<file path="src/rtl/fan_speed_ctrl.sv">
// rtl/fan_speed_ctrl.sv - fan duty-cycle controller with hysteresis, kick-start and slew-limited ramp
module fan_speed_ctrl #(
  parameter int TICK_DIV   = 1024,
  parameter int KICK_TICKS = 4,
  parameter int T_ON       = 25,
  parameter int HYST       = 2,
  parameter int SLOPE      = 12,
  parameter int MIN_SPEED  = 64,
  parameter int STEP       = 8
) (
  input  logic       clk,
  input  logic       arst_n,
  input  logic       enable,
  input  logic [7:0] temp,
  input  logic       temp_valid,
  output logic [7:0] speed,
  output logic       fan_on,
  output logic [1:0] state
);

  typedef enum logic [1:0] {
    S_OFF  = 2'd0,
    S_KICK = 2'd1,
    S_RAMP = 2'd2,
    S_RUN  = 2'd3
  } state_t;

  localparam logic [15:0] TICK_LAST = 16'(TICK_DIV - 1);
  localparam logic [7:0]  KICK_LAST = 8'(KICK_TICKS - 1);
  localparam logic [7:0]  T_ON_8    = 8'(T_ON);
  localparam logic [7:0]  T_OFF_8   = 8'(T_ON - HYST);
  localparam logic [7:0]  STEP_8    = 8'(STEP);

  state_t      st;
  logic [7:0]  temp_lat;
  logic [15:0] tick_cnt;
  logic [7:0]  kick_cnt;
  logic        tick;
  logic [7:0]  target;
  logic [7:0]  ramp_next;
  logic [31:0] target_raw;
  logic [7:0]  gap;

  assign state = st;
  assign tick  = (tick_cnt == TICK_LAST);

  // Wide intermediate so a hot sample saturates at full duty instead of wrapping.
  always_comb begin
    target_raw = 32'(MIN_SPEED);
    if (temp_lat > T_ON_8)
      target_raw = 32'(MIN_SPEED) + 32'(temp_lat - T_ON_8) * 32'(SLOPE);
    target = (target_raw > 32'd255) ? 8'hff : target_raw[7:0];
  end

  // One slew-limited step toward target; the last step lands exactly on it.
  always_comb begin
    ramp_next = speed;
    gap       = 8'd0;
    if (speed > target) begin
      gap       = speed - target;
      ramp_next = speed - ((gap < STEP_8) ? gap : STEP_8);
    end else if (speed < target) begin
      gap       = target - speed;
      ramp_next = speed + ((gap < STEP_8) ? gap : STEP_8);
    end
  end

  always_ff @(posedge clk or negedge arst_n) begin
    if (!arst_n) begin
      st       <= S_OFF;
      speed    <= 8'd0;
      fan_on   <= 1'b0;
      temp_lat <= 8'd0;
      tick_cnt <= 16'd0;
      kick_cnt <= 8'd0;
    end else begin
      if (temp_valid)
        temp_lat <= temp;
      tick_cnt <= tick ? 16'd0 : tick_cnt + 16'd1;

      if (st != S_OFF && (!enable || temp_lat < T_OFF_8)) begin
        st     <= S_OFF;
        speed  <= 8'd0;
        fan_on <= 1'b0;
      end else begin
        case (st)
          S_OFF: begin
            if (enable && temp_lat >= T_ON_8) begin
              st       <= S_KICK;
              speed    <= 8'hff;
              fan_on   <= 1'b1;
              kick_cnt <= 8'd0;
              tick_cnt <= 16'd0;
            end
          end
          S_KICK: begin
            if (tick) begin
              kick_cnt <= kick_cnt + 8'd1;
              if (kick_cnt == KICK_LAST)
                st <= S_RAMP;
            end
          end
          S_RAMP: begin
            if (tick) begin
              speed <= ramp_next;
              if (ramp_next == target)
                st <= S_RUN;
            end else if (speed == target) begin
              st <= S_RUN;
            end
          end
          S_RUN: begin
            if (speed != target)
              st <= S_RAMP;
          end
          default: st <= S_OFF;
        endcase
      end
    end
  end

endmodule

</file>
<file path="config.mk">
export PLATFORM = asap7
export DESIGN_NAME = fan_speed_ctrl
export DESIGN_NICKNAME = d
export VERILOG_FILES = /design/src/rtl/fan_speed_ctrl.sv
export SDC_FILE = /design/constraint.sdc
export NUM_CORES = 1
export LEC_CHECK = 0
export BUFFER_PORTS_ARGS = -buffer_cell BUFx4_ASAP7_75t_R
export CAP_MARGIN = 0
export CORE_MARGIN = 1
export CORE_UTILIZATION = 55
export CORNER = TC
export CTS_BUF_LIST = BUFx8_ASAP7_75t_R
export DETAILED_ROUTE_END_ITERATION = 7
export PLACE_DENSITY = 0.78
export SETUP_SLACK_MARGIN = 10.0
export SLEW_MARGIN = 0
export SYNTH_ARGS = -nofsm -noshare
export SYNTH_HDL_FRONTEND = slang
export SYNTH_SLANG_ARGS = --single-unit
</file>
<file path="constraint.sdc">
# times in ps, capacitances in fF
create_clock -name clk -period 641 [get_ports clk]
set_input_delay 128.2 -clock clk [delete_from_list [all_inputs] [get_ports clk]]
set_output_delay 128.2 -clock clk [all_outputs]
set_load 1 [all_outputs]
</file>
==> results_dict.tcl, run 1 <==
set metrics [dict create \
    place_congestion 0.594 \
    place_inst 589 \
    grt_pass1_wl_mm 1.97 \
    crit_type "flop to flop" \
    nFillCells 499 \
    worst_pin_slew_ps 114 \
    synth.yosys.seq_area_share 0.279 \
    io_buffers 22 \
    power.total_mw 0.618 \
    cts_made_buffers 5 \
    critPathMaxFanout 7 \
    setup_viol 0 \
    num_antenna_cells 0 \
    p_int_mw 0.344 \
    cts-root-buf "BUFx8" \
    clk_latency_ps 49 \
    arrival_ps 661 \
    synth_fa_ha_area_frac 0.0137 \
    seqPwrFrac 0.199 \
    cp-start-kind "flop" \
    drv_slew 0 \
    drc 0 \
    fin_worst_skew_ps 3.43 \
    num_rows 37 \
    clock_power_share 0.101 \
    layout_commonest_cell "BUFx3" \
    die_x_um 12.3 \
    wirelength_mm 1.23 \
    finalCriticalPeriod_ps 633 \
    area_delta_synth_final_pct 18.7 \
    synthSimpleGateAreaFrac 0.326 \
    p_comb_frac 0.701 \
    grt_max_degree 44 \
    finalHoldViolations 0 \
    relSlewSlack 0.643 \
    ys_async_sr_fraction 1.00 \
    fmax_mhz 1580 \
    grt_usage 0.0978 \
    p_sw_frac 0.443 \
    postPlaceCellArea_um2 65.3 \
    synth.distinct_cells 48 \
    yosysWarnings 1 \
    synth-main-ff-cell "DFFASRHQNx1" \
    die_h_um 12.3 \
    synthXorXnorAreaFrac 0.0414 \
    dp_hpwl_um 936 \
    drive_gt1_frac 0.399 \
    wl_per_cell_um 1.97 \
    core_area_um2 102 \
    power_density_nw_per_um2 8920 \
    ant_nets 0 \
    finalCritPeriodShare 0.987 \
    maxCapViolations 0 \
    final_cell_mix "BUFx3, DFFASRHQNx1, TIEHIx1" \
    cts.sinks 43 \
    p_leak_nw 52.0 \
    endpoint_kind "flop" \
    via_count 4732 \
    power.net_switching_mw 0.274 \
    tns_ps 0 \
    path_clk_slew_ps 19 \
    status "completed" \
    required_ps 669 \
    first_pass_iters 6 \
    syn_area_um2 58.4 \
    cts_max_path_buffers 2 \
    vias_per_cell 7.60 \
    die_area_um2 151 \
    boundaryPins 23 \
    ys_seq_elements 43 \
    avgSynthCellArea_um2 0.133 \
    start_util 0.570 \
    peakVddDrop_v 0.00369 \
    cts_tree "done" \
    hold_path_class "flop to flop" \
    design_area_um2 69.3 \
    nNetsFinal 560 \
    cts_max_level 2 \
    fin_cells 623 \
    synth_comb_area_leader "simple AND/OR/NAND/NOR gates" \
    rsz0062_at_grt "true" \
    overflow 0 \
    synth-compound-area-share 0.283 \
    grt_pass1_vias 4229 \
    detailedRoute.firstIterationViolations 141 \
    synthCells 440 \
]
## cells by family after synthesis
| logic type | Yosys count |
|---|---|
| AOI/OAI and AO/OA | 132 |
| and+or+nand+nor | 196 |
| buffers and inverters | 47 |
| DFF | 43 |
| xor gates and xnor gates | 15 |
| adders and majority gates | 6 |
| other | 1 |
## Yosys cell counts (9+ instances only)
cell type / number / share of area
AND2x2: 19 / 0.028
AND3x1: 27 / 0.040
AND4x1: 10 / 0.017
AO21x1: 32 / 0.048
AOI21x1: 9 / 0.018
DFFASRHQNx1: 43 / 0.28
INVx1: 23 / 0.017
NAND2x1: 33 / 0.049
NOR2x1: 25 / 0.037
OA21x2: 28 / 0.049
OAI21x1: 14 / 0.028
OR2x2: 15 / 0.022
OR3x1: 28 / 0.042
OR4x1: 14 / 0.024
XNOR2x2: 10 / 0.027
## metal layers
metal,vias to the layer above,wire (µm),track usage
M2,2616,431,0.224
M6,0,0,0
M3,306,661,0.214
M1,1782,-,-
M5,0,16,0.0129
M7,-,0,0
M4,28,118,0.0210
## metrics by stage
stage | hold WS [ps] | util | worst slack (ps)
final | 62.7 | 0.676 | 8.28
after global routing | 65.3 | 0.676 | -5.03
after CTS | 62.0 | 0.661 | 11.0
after detailed placement | 62.6 | 0.637 | -0.816
after global placement | 61.3 | 0.637 | 4.82
after floorplan | 58.8 | - | 11.4
## final cells by class
class / instances / area, µm² / area share
clock buffers: 6 / 1.05 / 0.0151
clock inverters: 2 / 0.379 / 0.00547
inverters: 28 / 1.31 / 0.0189
multi-input cells: 349 / 38.8 / 0.560
flip-flops and latches: 43 / 16.3 / 0.235
well taps: 74 / 2.16 / 0.0311
tie cells: 43 / 1.88 / 0.0271
repair buffers: 78 / 7.39 / 0.107
## power by group through the flow
stage / Sequential, mW / Clock (mW) / Combinational [mW]
floorplan: 0.107 / 0 / 0.361
global placement: 0.124 / 0 / 0.406
detailed placement: 0.124 / 0 / 0.411
CTS: 0.122 / 0.0633 / 0.417
global route: 0.125 / 0.0653 / 0.449
finish: 0.123 / 0.0624 / 0.433
## state kept, by name, summed over array words and instances, names as in the netlist
signal	flops
fan_on	1
kick_cnt	8
speed	8
state	2
temp_lat	8
tick_cnt	16
## critical path, cell delays in order (launching register included)
cell and delay, ps:
DFFASRHQNx1 73, OR4x1 49, OR4x1 39, OA211x2 46, AOI21x1 30, BUFx3 29
OA31x2 39, AOI211x1 24, AO21x1 32, XOR2x2 40, NOR3x2 27, AO21x1 31
OA211x2 36, OR4x1 42, OA31x2 30, OR3x1 33, OAI21x1 9
## what timing repair did
action | CTS | global route
gates cloned | 1 | 0
setup buffers | 8 | 17
setup endpoints to repair | 2 | 2
hold buffers | 0 | 0
pin swaps | 6 | 15
resized for setup | 4 | 3
## worst paths after layout
path | startpoint | end | slack (ps) | cells past startpoint
min reg2reg | kick_cnt[2] | kick_cnt[2] | 63 | 1
max | temp_lat[1] | state[0] | 8 | 16
max in group asynchronous | arst_n | speed[7] | 517 | 1
min in group asynchronous | arst_n | tick_cnt[14] | 90 | 1
min | kick_cnt[2] | kick_cnt[2] | 63 | 1
max reg2reg | temp_lat[1] | state[0] | 8 | 16
(Power assumes the default switching activity.)
==> run 2: changes to the inputs <==
RECOVER_POWER = 25   (was not set)
==> run 2 against run 1 <==
Utilization barely moved; final area barely moved; cell count did not move; worst hold slack did not move; setup slack did not move; die area did not move; sequential power barely moved; largest power group unchanged.
==> results_dict.tcl, run 2 (synthesized netlist as in run 1, its figures left out) <==
set metrics [dict create \
    power_density_nw_per_um2 8920 \
    worst_pin_slew_ps 197 \
    first_pass_iters 6 \
    arrival_ps 661 \
    overflow 0 \
    grt_pass1_vias 4229 \
    num_rows 37 \
    fmax_mhz 1580 \
    clk_latency_ps 49 \
    crit_type "flop to flop" \
    die_x_um 12.3 \
    m2Wirelength_um 432 \
    final_cell_mix "BUFx3, DFFASRHQNx1, TIEHIx1" \
    via_count 4732 \
    relSlewSlack 0.386 \
    crit_buf_inv 1 \
    cts_max_path_buffers 2 \
    path_clk_slew_ps 19 \
    finalHoldViolations 0 \
    num_antenna_cells 0 \
    hold_path_class "flop to flop" \
    fin_worst_skew_ps 3.44 \
    ant_nets 0 \
    cts.sinks 43 \
    setup_viol 0 \
    dp_hpwl_um 936 \
    cts_max_level 2 \
    power.total_mw 0.618 \
    top_register "tick_cnt" \
    status "completed" \
    nFillCells 500 \
    vias_per_cell 7.60 \
    reg2reg_slack_ps 8 \
    drc 0 \
    layout_commonest_cell "BUFx3" \
    cts_tree "done" \
    grt_pass1_wl_mm 1.97 \
    slowest_stage "DFFASRHQNx1" \
    io_buffers 22 \
    cts-root-buf "BUFx8" \
    maxCapViolations 0 \
    p_leak_nw 52.0 \
    area_delta_synth_final_pct 18.7 \
    wirelength_mm 1.23 \
    die_area_um2 151 \
    hold_ws_ps 62.7 \
    slowest_delay_ps 73 \
    hold_path_end "kick_cnt[2]" \
    r2r-start "temp_lat[1]" \
    wl_m4_um 118 \
    crit_family "compound AO/OA/AOI/OAI gates" \
    endpoint_kind "flop" \
    drv_slew 0 \
    grt_usage 0.0978 \
    start_util 0.570 \
    boundaryPins 23 \
    detailedRoute.firstIterationViolations 141 \
    cts_made_buffers 5 \
    largest_reg_flops 16 \
    min_path_cells 1 \
    crit_chain "OR4x1, OR4x1, OA211x2, AOI21x1, BUFx3, OA31x2, AOI211x1, AO21x1, XOR2x2, NOR3x2, AO21x1, OA211x2, OR4x1, OA31x2, OR3x1, OAI21x1" \
    finalCritPeriodShare 0.987 \
    grt_max_degree 44 \
    required_ps 669 \
    tns_ps 0 \
    place_congestion 0.594 \
    drive_gt1_frac 0.399 \
    die_h_um 12.3 \
    ctsHoldBuffers 0 \
    timing.rr.end "state[0]" \
    nNetsFinal 560 \
    reg2regPathDepth 16 \
    dr_wl_m3_um 661 \
    rsz0062_at_grt "true" \
    finalCriticalPeriod_ps 633 \
    hp-start "kick_cnt[2]" \
    cp-start-kind "flop" \
    crit_path_frequent_cell "OR4x1" \
    peakVddDrop_v 0.00369 \
    core_area_um2 102 \
    wl_per_cell_um 1.97 \
    critPathMaxFanout 7 \
]
[run 2: cell types whose count changed in the layout (fill, tap and decap cells not counted)]
| cell | delta |
|---|---|
| BUFx4 | -1 |
| BUFx2 | +1 |
[run 2: per-layer routing]
layer	track usage	up-vias	part of all wire
M1	-	1782	-
M2	0.224	2616	0.35
M3	0.214	306	0.54
M4	0.0210	28	0.096
M5	0.0129	0	0.013
M6	0	0	0
M7	0	-	0
[run 2: final cells by class]
| class | instances | area, µm² | share of cell area |
|---|---|---|---|
| inverters | 28 | 1.31 | 0.0189 |
| repair buffers | 78 | 7.36 | 0.106 |
| multi-input cells | 349 | 38.8 | 0.561 |
| tie cells | 43 | 1.88 | 0.0271 |
| clock buffers | 6 | 1.05 | 0.0152 |
| clock inverters | 2 | 0.379 | 0.00547 |
| well taps | 74 | 2.16 | 0.0311 |
| flip-flops and latches | 43 | 16.3 | 0.235 |
[run 2: worst max path at each step]
stage                start        to  slack, ps  depth (start not counted)
2_1_floorplan  temp_lat[3]  state[1]         11                         15
3_3_place_gp   temp_lat[2]  state[0]          5                         15
3_5_place_dp   temp_lat[2]  state[0]       -0.8                         15
4_1_cts        temp_lat[1]  state[0]         11                         17
5_1_grt        temp_lat[2]  state[0]         -5                         17
6_report       temp_lat[1]  state[0]          8                         16
[run 2: metrics by stage]
step | instances | area (µm²) | worst slack (ps) | util
after floorplan | 482 | 60.3 | 11.4 | -
after global placement | 589 | 65.3 | 4.82 | 0.637
after detailed placement | 589 | 65.3 | -0.816 | 0.637
after CTS | 606 | 67.7 | 11.0 | 0.661
after global routing | 623 | 69.3 | -5.03 | 0.676
final | 623 | 69.3 | 8.28 | 0.676
[run 2: repair_timing]
action	4_1_cts	5_1_grt
setup endpoints to repair	2	2
setup buffers	8	17
cloned	1	0
resized for setup	4	3
pin swaps	6	15
[run 2: power breakdown]
| group | internal, mW | switching, mW | leakage [nW] | total (mW) |
|---|---|---|---|---|
| Clock | 0.0334 | 0.0290 | 1.63 | 0.0624 |
| Combinational | 0.219 | 0.213 | 43.4 | 0.433 |
| Sequential | 0.0910 | 0.0317 | 6.93 | 0.123 |
| Total | 0.344 | 0.274 | 52.0 | 0.618 |
